--- src/rtl/pool_pkg.sv ---
// Shared definitions for the 2x2 pooling stage.
//   POOL_MAX / POOL_AVG : reduction mode selectors
//   ST_IDLE / ST_ACTIVE : frame-tracking FSM encoding
//   clog2               : counter width helper (never returns less than 1)
package pool_pkg;

  localparam int POOL_MAX = 0;
  localparam int POOL_AVG = 1;

  localparam logic [0:0] ST_IDLE   = 1'b0;
  localparam logic [0:0] ST_ACTIVE = 1'b1;

  // Ceiling log2, clamped to 1 so a counter always has at least one bit.
  function automatic int clog2(input int value);
    int r;
    r = 0;
    while ((1 << r) < value) r++;
    return (r < 1) ? 1 : r;
  endfunction

endpackage

--- src/rtl/pool_reduce2.sv ---
// Registered two-input reducer with a valid-gated load.
//   MODE=POOL_MAX : y <= max(a, b) (unsigned)
//   MODE=POOL_AVG : y <= a + b + BIAS, computed at OUT_W bits
// Ports:
//   clk, rst  : clock, async active-low reset
//   load      : load enable (stage valid); register holds otherwise
//   a, b      : IN_W-bit operands
//   y         : OUT_W-bit registered result
module pool_reduce2
  import pool_pkg::*;
#(
  parameter int IN_W  = 8,
  parameter int OUT_W = 8,
  parameter int MODE  = POOL_MAX,
  parameter int BIAS  = 0
) (
  input  logic             clk,
  input  logic             rst,
  input  logic             load,
  input  logic [IN_W-1:0]  a,
  input  logic [IN_W-1:0]  b,
  output logic [OUT_W-1:0] y
);

  logic [OUT_W-1:0] y_d, y_q;

  always_comb begin
    y_d = y_q;
    if (load) begin
      if (MODE == POOL_AVG) y_d = OUT_W'(a) + OUT_W'(b) + OUT_W'(BIAS);
      else                  y_d = (a >= b) ? OUT_W'(a) : OUT_W'(b);
    end
  end

  always_ff @(posedge clk or negedge rst) begin
    if (!rst) y_q <= '0;
    else      y_q <= y_d;
  end

  assign y = y_q;

endmodule

--- src/rtl/max_pool_2x2_stage.sv ---
// 2x2 window pooling stage with output framing.
// Reduces each incoming 2x2 window to one pixel (max or rounded average)
// through a 2-deep pipeline, and tags the output stream with row-end and
// frame-end pulses for an OUT_W x OUT_H pooled image.
// Ports:
//   clk, rst            : clock, async active-low reset
//   Data_In1..Data_In4  : window pixels TL, TR, BL, BR
//   Valid_In            : one window per asserted cycle, no backpressure
//   Data_Out, Valid_Out : pooled pixel and its strobe (2-cycle latency)
//   Row_Last            : last pooled pixel of an output row
//   Frame_Done          : last pooled pixel of the frame
//   Busy                : frame in progress
//
// state     | meaning
// ST_IDLE   | no frame in progress, waiting for the first window
// ST_ACTIVE | frame in progress, leaves after the Frame_Done cycle
module max_pool_2x2_stage
  import pool_pkg::*;
#(
  parameter int DATA_WIDHT = 8,
  parameter int IMG_WIDHT  = 299,
  parameter int IMG_HEIGHT = 299,
  parameter int POOL_MODE  = POOL_MAX
) (
  input  logic                  clk,
  input  logic                  rst,
  input  logic [DATA_WIDHT-1:0] Data_In1,
  input  logic [DATA_WIDHT-1:0] Data_In2,
  input  logic [DATA_WIDHT-1:0] Data_In3,
  input  logic [DATA_WIDHT-1:0] Data_In4,
  input  logic                  Valid_In,
  output logic [DATA_WIDHT-1:0] Data_Out,
  output logic                  Valid_Out,
  output logic                  Row_Last,
  output logic                  Frame_Done,
  output logic                  Busy
);

  localparam int OUT_W = IMG_WIDHT / 2;
  localparam int OUT_H = IMG_HEIGHT / 2;
  localparam int COL_W = clog2(OUT_W);
  localparam int ROW_W = clog2(OUT_H);

  // Average mode carries the sums at full width; the +2 rounding bias is
  // folded into the stage-2 adder so the >>2 becomes a plain bit slice.
  localparam bit IS_AVG = (POOL_MODE == POOL_AVG);
  localparam int S1_W   = IS_AVG ? DATA_WIDHT + 1 : DATA_WIDHT;
  localparam int S2_W   = IS_AVG ? DATA_WIDHT + 2 : DATA_WIDHT;
  localparam int BIAS2  = IS_AVG ? 2 : 0;

  logic [S1_W-1:0]  r12, r34;
  logic [S2_W-1:0]  r_out;

  logic             vld1_d, vld1_q;
  logic             vld2_d, vld2_q;
  logic [COL_W-1:0] col_d, col_q;
  logic [ROW_W-1:0] row_d, row_q;
  logic             row_last_d, row_last_q;
  logic             frame_done_d, frame_done_q;
  logic [0:0]       state_d, state_q;

  pool_reduce2 #(.IN_W(DATA_WIDHT), .OUT_W(S1_W), .MODE(POOL_MODE), .BIAS(0)) u_s1_top (
    .clk(clk), .rst(rst), .load(Valid_In), .a(Data_In1), .b(Data_In2), .y(r12)
  );

  pool_reduce2 #(.IN_W(DATA_WIDHT), .OUT_W(S1_W), .MODE(POOL_MODE), .BIAS(0)) u_s1_bot (
    .clk(clk), .rst(rst), .load(Valid_In), .a(Data_In3), .b(Data_In4), .y(r34)
  );

  pool_reduce2 #(.IN_W(S1_W), .OUT_W(S2_W), .MODE(POOL_MODE), .BIAS(BIAS2)) u_s2 (
    .clk(clk), .rst(rst), .load(vld1_q), .a(r12), .b(r34), .y(r_out)
  );

  // Flags are computed from the position of the pixel entering stage 2 so
  // they register in the same cycle as Valid_Out.
  always_comb begin
    vld1_d       = Valid_In;
    vld2_d       = vld1_q;
    col_d        = col_q;
    row_d        = row_q;
    row_last_d   = 1'b0;
    frame_done_d = 1'b0;
    if (vld1_q) begin
      if (col_q == COL_W'(OUT_W - 1)) begin
        row_last_d = 1'b1;
        col_d      = '0;
        if (row_q == ROW_W'(OUT_H - 1)) begin
          frame_done_d = 1'b1;
          row_d        = '0;
        end else begin
          row_d = row_q + ROW_W'(1);
        end
      end else begin
        col_d = col_q + COL_W'(1);
      end
    end
  end

  // A window arriving in the Frame_Done cycle starts the next frame; the
  // IDLE->ACTIVE hop collapses into staying ACTIVE so no window is missed.
  always_comb begin
    state_d = state_q;
    case (state_q)
      ST_IDLE:   if (Valid_In) state_d = ST_ACTIVE;
      ST_ACTIVE: if (frame_done_q && !Valid_In) state_d = ST_IDLE;
      default:   state_d = ST_IDLE;
    endcase
  end

  always_ff @(posedge clk or negedge rst) begin
    if (!rst) begin
      vld1_q       <= 1'b0;
      vld2_q       <= 1'b0;
      col_q        <= '0;
      row_q        <= '0;
      row_last_q   <= 1'b0;
      frame_done_q <= 1'b0;
      state_q      <= ST_IDLE;
    end else begin
      vld1_q       <= vld1_d;
      vld2_q       <= vld2_d;
      col_q        <= col_d;
      row_q        <= row_d;
      row_last_q   <= row_last_d;
      frame_done_q <= frame_done_d;
      state_q      <= state_d;
    end
  end

  // In average mode the top DATA_WIDHT bits of the biased sum are (sum+2)>>2.
  assign Data_Out   = r_out[S2_W-1 -: DATA_WIDHT];
  assign Valid_Out  = vld2_q;
  assign Row_Last   = row_last_q;
  assign Frame_Done = frame_done_q;
  assign Busy       = (state_q == ST_ACTIVE);

endmodule

--- config.mk ---
export PLATFORM = ihp-sg13g2
export DESIGN_NAME = max_pool_2x2_stage
export DESIGN_NICKNAME = d
export VERILOG_FILES = /design/src/rtl/pool_pkg.sv /design/src/rtl/pool_reduce2.sv /design/src/rtl/max_pool_2x2_stage.sv
export SDC_FILE = /design/constraint.sdc
export NUM_CORES = 1
export LEC_CHECK = 0
export BUFFER_PORTS_ARGS = -buffer_cell sg13g2_buf_1
export CORE_MARGIN = 24
export CORE_UTILIZATION = 51
export CTS_CLUSTER_DIAMETER = 50
export DETAILED_ROUTE_END_ITERATION = 8
export PLACE_DENSITY_LB_ADDON = 0.25
export SLEW_MARGIN = 5
export SYNTH_ARGS = -nofsm -noshare
export SYNTH_HDL_FRONTEND = slang
export SYNTH_HIERARCHICAL = 1
export SYNTH_SLANG_ARGS = --single-unit
--- constraint.sdc ---
create_clock -name clk -period 1.3 [get_ports clk]
set_input_delay 0.39 -clock clk [delete_from_list [all_inputs] [get_ports clk]]
set_output_delay 0.39 -clock clk [all_outputs]
set_load 0.01 [all_outputs]
---- Word level (Yosys, flattened, before mapping) ----
Cells that the tools add are included.
storage, ports and cells
  bits in registers ....................... 45
  bits in latches ......................... 0
  bits in writable memories ............... 0
  ROM bits ................................ 0
  input port bits ......................... 35
  output and inout bits ................... 12
  memories ................................ 0
cells by class
  $add $sub $neg .......................... 2
  multipliers ............................. 0
  div/mod/pow operators ................... 0
  order comparisons ....................... 3
  equal/unequal tests ..................... 2
  shifts and indexed selects .............. 0
  muxes and demuxes ....................... 13
  bitwise gates (word level) .............. 1
  reduce and logical (&&, ||, !) cells .... 3
operators by type and width
  kind                                                           count
  8-bit two-way mux                                              5
  8-bit greater-or-equal comparator                              3
  8-bit by 1-bit adder with 8-bit output, second input constant  2
  8-bit equality test, second input constant                     2
  1-bit two-way mux                                              7
  1-bit one-hot mux with 2 select lines                          1
  2-bit AND reduction                                            1
  1-bit logical AND                                              1
  1-bit logical NOT                                              1
  1-bit inverter                                                 1

---- Depth between registers and ports, before layout ----
Gate-level depths: netlist of run 1.
  word-level depth ........................ 4
  depth in mapped cells ................... 7

---- Modules after synthesis ----
The synthesis of run 1 kept the hierarchy.
by module, submodules not included
  module              times used  cells an instance  area an instance (um2)
  pool_reduce2        3           82                 1,112.2
  max_pool_2x2_stage  1           85                 1,750.9

---- Worst setup path after synthesis of run 1 ----
No wires, ideal clock.
  kind .................................... input -> register
  start ................................... input port Data_In4[5]
  end ..................................... register u_s1_bot.y_q[0], in the netlist u_s1_bot/y[0]
  arrival time ............................ 1.051 ns
  data required time ...................... 1.174 ns
  setup slack ............................. 0.123 ns
  stages .................................. 7
  cells stage by stage .................... nor2b_1 > nand3b_1 > or4_1 > a21o_1 > buf_8 > nand4_1 > nand3_1
on the way
  word-level cells in the longest chain between the ends .. 2
ends and longest elaborated chain
  item                               RTL line                  RTL
  start: declaration                 max_pool_2x2_stage.sv:30  input logic [DATA_WIDHT-1:0] Data_In4,
  8-bit greater-or-equal comparator  pool_reduce2.sv:31        else y_d = (a >= b) ? OUT_W'(a) : OUT_W'(b);
  8-bit two-way mux                  pool_reduce2.sv:31
  end signal: assignment             pool_reduce2.sv:37        else y_q <= y_d;
  end: declaration                   pool_reduce2.sv:25        logic [OUT_W-1:0] y_d, y_q;
Every way passes these cells.
A chain may end at the register's enable or synchronous reset.

---- Worst setup path in the final report of run 1 ----
  start ................................... register col_q[3]
  end ..................................... register row_q[6]
on the way
  word-level cells in the longest chain between the ends .. 2
ends and longest elaborated chain
  item                           RTL line                   RTL
  start: declaration             max_pool_2x2_stage.sv:56   logic [COL_W-1:0] col_d, col_q;
  start signal: assignment       max_pool_2x2_stage.sv:122  col_q <= col_d;
  8-bit equality test            max_pool_2x2_stage.sv:84   if (col_q == COL_W'(OUT_W - 1)) begin
  2-bit AND reduction (no line)  -
  end signal: assignment         max_pool_2x2_stage.sv:123  row_q <= row_d;
  end: declaration               max_pool_2x2_stage.sv:57   logic [ROW_W-1:0] row_d, row_q;
Every way passes these cells.

==> results.tsv, run 1 <==
stage	metric	value	unit
run_status	outcome	finished, final reports clean	
clocking	cts_hold_buffers	0	
worst_setup_path	crit_chain	or4_1 > nor4_2 > buf_2 > nand4_1 > xnor2_1	
yosys	ys_types	32	
worst_setup_path	worstSetupEndpointType	flop	
placement	port_buffers	46	
yosys	synth_fp_nets	366	
yosys	yosysSeqAreaShare	0.433	
detailed_routing	routedLengthmetal2	4850	µm
yosys	syn-instance-count	331	
floorplanning	die_y	148	µm
placement	hpwl	7420	µm
min_path	hp-start	col_q[6]$_DFFE_PN0P_	
placement	dp.cells	404	
yosys	yosys_register_bits	45	
run	maxCapViolCount	0	
layout	fin_cells	417	
worst_setup_path	ff2ff_path_depth	5	
yosys	yosysWarnings	6	
floorplanning	dieWidth	148	µm
worst_setup_path	worst_setup_path_start_kind	flop	
clocking	cts.clk_slew.worst_paths	0.05	ns
global_route	grt_pass1_wl	15100	µm
yosys	synth_top_area_share	0.433	
sta	max_slew_margin	0.903	
sta	finalSetupViolCount	0	
worst_setup_path	max_stage_delay	0.25	ns
sta	tightestPinTransition	0.243	ns
detailed_routing	drt-initial-drc-count	207	
sta	hold_violations	0	
sta	drv_fanout	0	
yosys	syn_area	5090	µm²
detailed_routing	vias	2492	
worst_setup_path	cp.arrival	1.29	ns
floorplanning	num_tap_cells	0	
detailed_routing	first_pass_iters	4	
power_and_ir_drop	power.density	627	nW/µm²
layout	seqCellArea	2200	µm²
sta	rsz0062_at_grt	false	
power_and_ir_drop	power_leakage	257	nW
global_route	grt_use_total	0.0598	
yosys	yosysTopAreaCell	dfrbpq_1	
layout	n_antenna_cell	0	
floorplanning	rows	25	
sta	fmax	849	MHz
layout	post-route-util	0.605	
worst_setup_path	r2r_end	row_q[6]$_DFFE_PN0P_	
layout	area.growth.synth_to_final	12.3	%
worst_setup_path	timing.critical_path.slowest_stage_cell	or4_1	
sta	fin_skew	0.00534	ns
clocking	cts_tree	built	
yosys	synth.top_cells.by_area	dfrbpq_1, nand2b_1, o21ai_1	
clocking	clock_path_buffers	2	
floorplanning	start_util	0.539	
layout	n_fill_cell	537	
detailed_routing	drc	0	
worst_setup_path	r2r-start	col_q[3]$_DFFE_PN0P_	
placement	place_congestion	0.507	
min_path	min_path_type	reg -> reg	
sta	final.period_utilization	0.906	
worst_setup_path	r2r_setup_slack	0.12	ns
detailed_routing	wl_metal3	4020	µm
clocking	cts_buffers	9	
layout	drive_above_1_share	0.0671	
layout	layout.nets	451	
global_route	grt_antenna_before_repair	0	
worst_setup_path	cp.required	1.41	ns
floorplanning	io_pins	47	
floorplanning	die-area	21900	µm²
layout	multi_input_area	2620	µm²
clocking	clock_latency	0.23	ns
min_path	min_delay_path_depth	1	
power_and_ir_drop	vdd_drop_max	3950	µV
floorplanning	core	9430	µm²
detailed_routing	viasPerCell	5.98	
detailed_routing	final_antenna_net_count	0	
worst_setup_path	critPathMaxFanout	6	
detailed_routing	drt-wirelength-per-cell	21.9	µm
min_path	whs_endpoint	col_q[6]$_DFFE_PN0P_	
detailed_routing	routed_wirelength	9140	µm
global_route	grt_max_degree	9	
detailed_routing	dr_wl_metal4	267	µm
clocking	cts-root-buf	buf_4	
sta	slew_violations	0	
worst_setup_path	worst-setup-path-type	reg -> reg	
sta	post-route-min-period	1.18	ns
global_route	grt_overflow	0	
clocking	htreeDepth	3	
yosys	avgSynthCellArea	15.4	µm²
clocking	cts_sinks	45	
global_route	grt_pass1_vias	2606	
layout by cell type, fill, tap and decap left out, types with 2 or more instances in the layout:
master	count
inv_1	17
or4_1	4
a21oi_2	3
a221oi_1	6
nor2_1	13
xor2_1	2
nor4_1	2
nor2b_1	16
nand3b_1	3
o21ai_1	38
xnor2_1	9
nand3_1	23
nand2b_1	39
nand4_1	23
nor2b_2	3
and2_1	30
buf_1	81
buf_4	9
buf_2	6
dfrbpq_1	45
a21o_1	9
mux2_1	4
nand2_1	12
nand2_2	3
a21oi_1	6
and3_1	4
area by class of cell:
| cell class | instances | share of cell area |
|---|---|---|
| multi-input cells | 258 | 0.458 |
| flip-flops and latches | 45 | 0.386 |
| repair buffers | 88 | 0.117 |
| clock buffers | 9 | 0.0229 |
| inverters | 14 | 0.0133 |
| clock inverters | 3 | 0.00286 |
cell usage after synthesis (all sizes together):
cell    number
buf         14
a21oi        9
inv         14
and2        30
or4          4
and4         2
nor4         3
nand4       23
nor2b       19
nand3b       3
dfrbpq      45
nor2        13
a21o         9
xor2         2
nand2b      39
or2          1
nand3       23
and3         4
xnor2        9
a221oi       6
mux2         5
o21ai       38
nand2       15
nor3         1
through the flow:
stage / hold slack (ns) / instance area [µm²] / setup TNS (ns) / worst slack (ns) / total power (W)
after floorplan: 0.262 / 5090 / 0 / 0.123 / 0.00283
after global placement: 0.274 / 5560 / -0.187 / -0.0213 / 0.00302
after detailed placement: 0.285 / 5560 / -0.626 / -0.0677 / 0.00304
after CTS: 0.302 / 5700 / 0 / 0.0498 / 0.00360
after global routing: 0.319 / 5710 / 0 / 0.0263 / 0.00377
final: 0.300 / 5710 / 0 / 0.122 / 0.00358
how the worst max path moves through the flow:
stage | slack, ns | end | depth (start not counted) | start
2_1_floorplan | 0.12 | u_s1_bot/y[0]$_DFFE_PN0P_ | 7 | Data_In4[5]
3_3_place_gp | -0.02 | u_s1_bot/y[0]$_DFFE_PN0P_ | 7 | Data_In3[6]
3_5_place_dp | -0.07 | u_s1_top/y[2]$_DFFE_PN0P_ | 7 | Data_In2[5]
4_1_cts | 0.05 | row_q[3]$_DFFE_PN0P_ | 5 | col_q[3]$_DFFE_PN0P_
5_1_grt | 0.03 | row_q[3]$_DFFE_PN0P_ | 5 | col_q[3]$_DFFE_PN0P_
6_report | 0.12 | row_q[6]$_DFFE_PN0P_ | 5 | col_q[3]$_DFFE_PN0P_
report_power, final:
| group | total [W] | switching, W | internal, W |
|---|---|---|---|
| logic | 0.000684 | 0.000360 | 0.000323 |
| registers | 0.00234 | 0.000149 | 0.00219 |
| clock network | 0.000561 | 0.000300 | 0.000261 |
| total | 0.00358 | 0.000809 | 0.00277 |
worst max-delay path: cells and delay by family (launching register included):
family | cells | cell delay (ns)
flip-flops | 1 | 0.21
XOR/XNOR | 1 | 0.11
AND/OR/NAND/NOR | 3 | 0.58
buffers and inverters | 1 | 0.16
metal layers:
layer	global-route usage	vias to the layer above	share of wire
Metal1	-	1361	-
Metal4	0	0	0.029
Metal3	0.0952	42	0.44
Metal5	0	-	0
Metal2	0.150	1089	0.53
sequential cells by signal, indices dropped and copies added (netlist names):
| signal | flops |
|---|---|
| col_q | 8 |
| row_q | 8 |
| u_s1_bot/y | 8 |
| u_s1_top/y | 8 |
| u_s2/y | 8 |
| Busy | 1 |
| Frame_Done | 1 |
| Row_Last | 1 |
| Valid_Out | 1 |
| vld1_q | 1 |
timing repair:
action,CTS,global route
endpoints found under the setup margin,0,4
resized for setup,0,1
setup buffers,0,1
cells by family after synthesis:
kind of cell	after synthesis	synth area share
AOI/OAI and AO/OA	62	0.127
xor gates and xnor gates	11	0.0314
buffers and inverters	28	0.0521
DFF	45	0.433
muxes	5	0.0182
and+or+nand+nor	180	0.338
No activity file was read; power rests on OpenSTA's default activity.
==> run 2, diff against run 1 <==
Settings changed: SLEW_MARGIN 5 to 20.
Clock period 1.3 ns to 1.1 ns, I/O delays scaled along.
==> results.tsv, run 2 (synthesis results as in run 1) <==
stage	metric	value	unit	change
run_status	outcome	finished, violations left		was finished, final reports clean
run_status	violations	negative setup slack		
power_and_ir_drop	p_int	0.00339	W	was 0.00277 W
layout	drive_above_1_share	0.111		was 0.0671
worst_setup_path	path_buf_inv	2		was 1
min_path	hp-start	col_q[6]$_DFFE_PN0P_		unchanged
power_and_ir_drop	p_total	0.00439	W	was 0.00358 W
clocking	cts_sinks	45		unchanged
layout	layout.nets	529		was 451
floorplanning	start_util	0.539		unchanged
sta	finalSetupViolCount	1		was 0
detailed_routing	routed_wirelength	10200	µm	was 9140 µm
run	maxCapViolCount	0		unchanged
power_and_ir_drop	comb_power_share	0.228		was 0.191
worst_setup_path	r2r_end	row_q[3]$_DFFE_PN0P_		was row_q[6]$_DFFE_PN0P_
worst_setup_path	worstSetupEndpointType	flop		unchanged
layout	n_antenna_cell	0		unchanged
min_path	min_delay_path_depth	1		unchanged
detailed_routing	routedLengthmetal2	5420	µm	was 4850 µm
layout	n_fill_cell	495		was 537
layout	area.growth.synth_to_final	26.7	%	was 12.3%
sta	final.period_utilization	1.00		
global_route	grt_pass1_wl	16300	µm	was 15,100 µm
floorplanning	rows	25		unchanged
placement	dp_slack	-0.186	ns	was -0.0677 ns
worst_setup_path	critPathMaxFanout	6		unchanged
global_route	grt_antenna_before_repair	0		unchanged
clocking	clock_latency	0.22	ns	was 0.23 ns
power_and_ir_drop	p_switching	0.000995	W	was 0.000809 W
worst_setup_path	r2r-start	col_q[1]$_DFFE_PN0P_		was col_q[3]$_DFFE_PN0P_
detailed_routing	final_antenna_net_count	0		unchanged
clocking	clock_path_buffers	2		unchanged
detailed_routing	dr_wl_metal4	305	µm	was 267 µm
floorplanning	die_y	148	µm	unchanged
sta	worst_slack	-0.00153	ns	was 0.122 ns
global_route	grt_pass1_vias	2813		was 2,606
sta	hold_violations	0		unchanged
sta	fin_skew	0.00417	ns	was 0.00534 ns
worst_setup_path	worst-setup-path-type	in -> reg		was reg -> reg
sta	rsz0062_at_grt	true		was false
worst_setup_path	timing.critical_path.slowest_stage_cell	o21ai_1		was or4_1
power_and_ir_drop	power_frac_seq	0.624		was 0.652
detailed_routing	drt-initial-drc-count	133		was 207
floorplanning	dieWidth	148	µm	unchanged
clocking	htreeDepth	3		unchanged
layout	layout_commonest_cell	buf_1		unchanged
floorplanning	io_pins	47		unchanged
worst_setup_path	r2r_setup_slack	0.02	ns	was 0.12 ns
global_route	metal2_usage	0.161		was 0.150
detailed_routing	drt-wirelength-per-cell	20.5	µm	was 21.9 µm
sta	max_slew_margin	0.927		was 0.903
detailed_routing	wl_metal3	4420	µm	was 4020 µm
global_route	gr-usage-metal3	0.101		was 0.0952
global_route	grt_overflow	0		unchanged
layout	seqCellArea	2220	µm²	was 2200 µm²
worst_setup_path	worst_setup_path_start_kind	input pin		was flop
detailed_routing	vias	2804		was 2,492
layout	multi_input_area	2650	µm²	was 2620 µm²
power_and_ir_drop	clkPwrFrac	0.148		was 0.157
power_and_ir_drop	power.density	680	nW/µm²	was 627 nW/µm²
worst_setup_path	crit_chain	buf_2 > nor2b_2 > nor2_1 > o21ai_1 > buf_2 > a21oi_2 > o21ai_1 > nand3_1		was or4_1 > nor4_2 > buf_2 > nand4_1 > xnor2_1
sta	tightestPinTransition	0.184	ns	was 0.243 ns
floorplanning	num_tap_cells	0		unchanged
clocking	cts-root-buf	buf_4		unchanged
placement	place_congestion	0.495		was 0.507
clocking	cts_buffers	9		unchanged
worst_setup_path	crit_family	compound AO/OA/AOI/OAI gates		was simple AND/OR/NAND/NOR gates
sta	post-route-min-period	1.10	ns	
floorplanning	core	9430	µm²	unchanged
clocking	cts_hold_buffers	0		unchanged
sta	slew_violations	0		unchanged
detailed_routing	first_pass_iters	4		unchanged
clocking	cts.clk_slew.worst_paths	0.04	ns	was 0.05 ns
detailed_routing	viasPerCell	5.66		was 5.98
min_path	min_path_type	reg -> reg		unchanged
layout	mostFrequentLayoutCells	buf_1, nand2b_1, o21ai_1		was buf_1, dfrbpq_1, nand2b_1
global_route	grt-busiest-layer	Metal2		unchanged
layout	fin_cells	495		was 417
floorplanning	die-area	21900	µm²	unchanged
placement	port_buffers	46		unchanged
global_route	grt_use_total	0.0638		was 0.0598
clocking	cts_tree	built		unchanged
global_route	metal4_usage	0		unchanged
power_and_ir_drop	sw_frac_of_total	0.227		was 0.226
worst_setup_path	ff2ff_path_depth	5		unchanged
worst_setup_path	max_stage_delay	0.17	ns	was 0.25 ns
sta	drv_fanout	0		unchanged
power_and_ir_drop	vdd_drop_max	7070	µV	was 3950 µV
placement	hpwl	8130	µm	was 7420 µm
global_route	grt_max_degree	9		unchanged
min_path	whs_endpoint	col_q[6]$_DFFE_PN0P_		unchanged
sta	setup_tns	-0.00153	ns	was 0 ns
worst_setup_path	cp.required	1.20	ns	was 1.41 ns
worst_setup_path	cp.arrival	1.20	ns	was 1.29 ns
detailed_routing	drc	0		unchanged
power_and_ir_drop	power_leakage	221	nW	was 257 nW
sta	hold_slack	0.298	ns	was 0.300 ns
placement	dp.cells	465		was 404
sta	fmax	908	MHz	
-- run 2: cell types whose count changed in the layout (fill, tap and decap cells not counted), moves of 2 or more --
cell	previous run	this run
and2_2	0	2
buf_2	6	13
buf_8	1	3
dfrbpq_2	0	8
and2_1	30	28
a21o_1	9	7
dfrbpq_1	45	37
nor2b_2	3	5
a21o_2	0	2
buf_16	0	2
nor2b_1	16	14
buf_1	81	148
-- run 2: area by class of cell --
type	count	share of cell area
multi-input cells	258	0.411
clock inverters	3	0.00253
inverters	14	0.0118
flip-flops and latches	45	0.344
clock buffers	9	0.0203
repair buffers	166	0.210
-- run 2: how the worst max path moves through the flow --
| stage | start | to | slack [ns] | cells past startpoint |
|---|---|---|---|---|
| after floorplan | Data_In4[5] | u_s1_bot/y[0]$_DFFE_PN0P_ | -0.02 | 7 |
| after global placement | Data_In1[6] | u_s1_top/y[0]$_DFFE_PN0P_ | -0.15 | 7 |
| after detailed placement | Data_In4[1] | u_s1_bot/y[4]$_DFFE_PN0P_ | -0.19 | 8 |
| after CTS | col_q[3]$_DFFE_PN0P_ | row_q[7]$_DFFE_PN0P_ | 0.009 | 6 |
| final | Data_In4[1] | u_s1_bot/y[4]$_DFFE_PN0P_ | -0.002 | 8 |
| after global routing | Data_In3[3] | u_s1_bot/y[0]$_DFFE_PN0P_ | -0.06 | 8 |
-- run 2: metal layers --
layer   up-vias  share of wire
Metal2     1202           0.53
Metal5        -              0
Metal3       79           0.44
Metal4        0          0.030
Metal1     1523              -
-- run 2: worst reg2reg max path: cells and delay by family (launching register included) --
family	cells	stage delay, ns
AND/OR/NAND/NOR	3	0.54
XOR/XNOR	1	0.11
flip-flops	1	0.18
buffers and inverters	1	0.14
-- run 2: stage by stage --
stage	cell area (µm²)	utilization
2_1_floorplan	5090	-
3_3_place_gp	6040	0.640
3_5_place_dp	6040	0.640
4_1_cts	6190	0.656
5_1_grt	6440	0.683
6_report	6440	0.683
-- run 2: repair_timing --
item | in CTS | in global routing
setup endpoints to repair | 0 | 23
setup buffers | 0 | 18
resized for setup | 0 | 26
-- run 2: power groups by stage --
stage | registers (W) | clock network (W) | logic (W)
after floorplan | 0.00275 | 0 | 0.000594
after global placement | 0.00274 | 0 | 0.000913
after detailed placement | 0.00275 | 0 | 0.000941
after CTS | 0.00272 | 0.000666 | 0.000946
after global routing | 0.00276 | 0.000734 | 0.00112
final | 0.00274 | 0.000650 | 0.000998
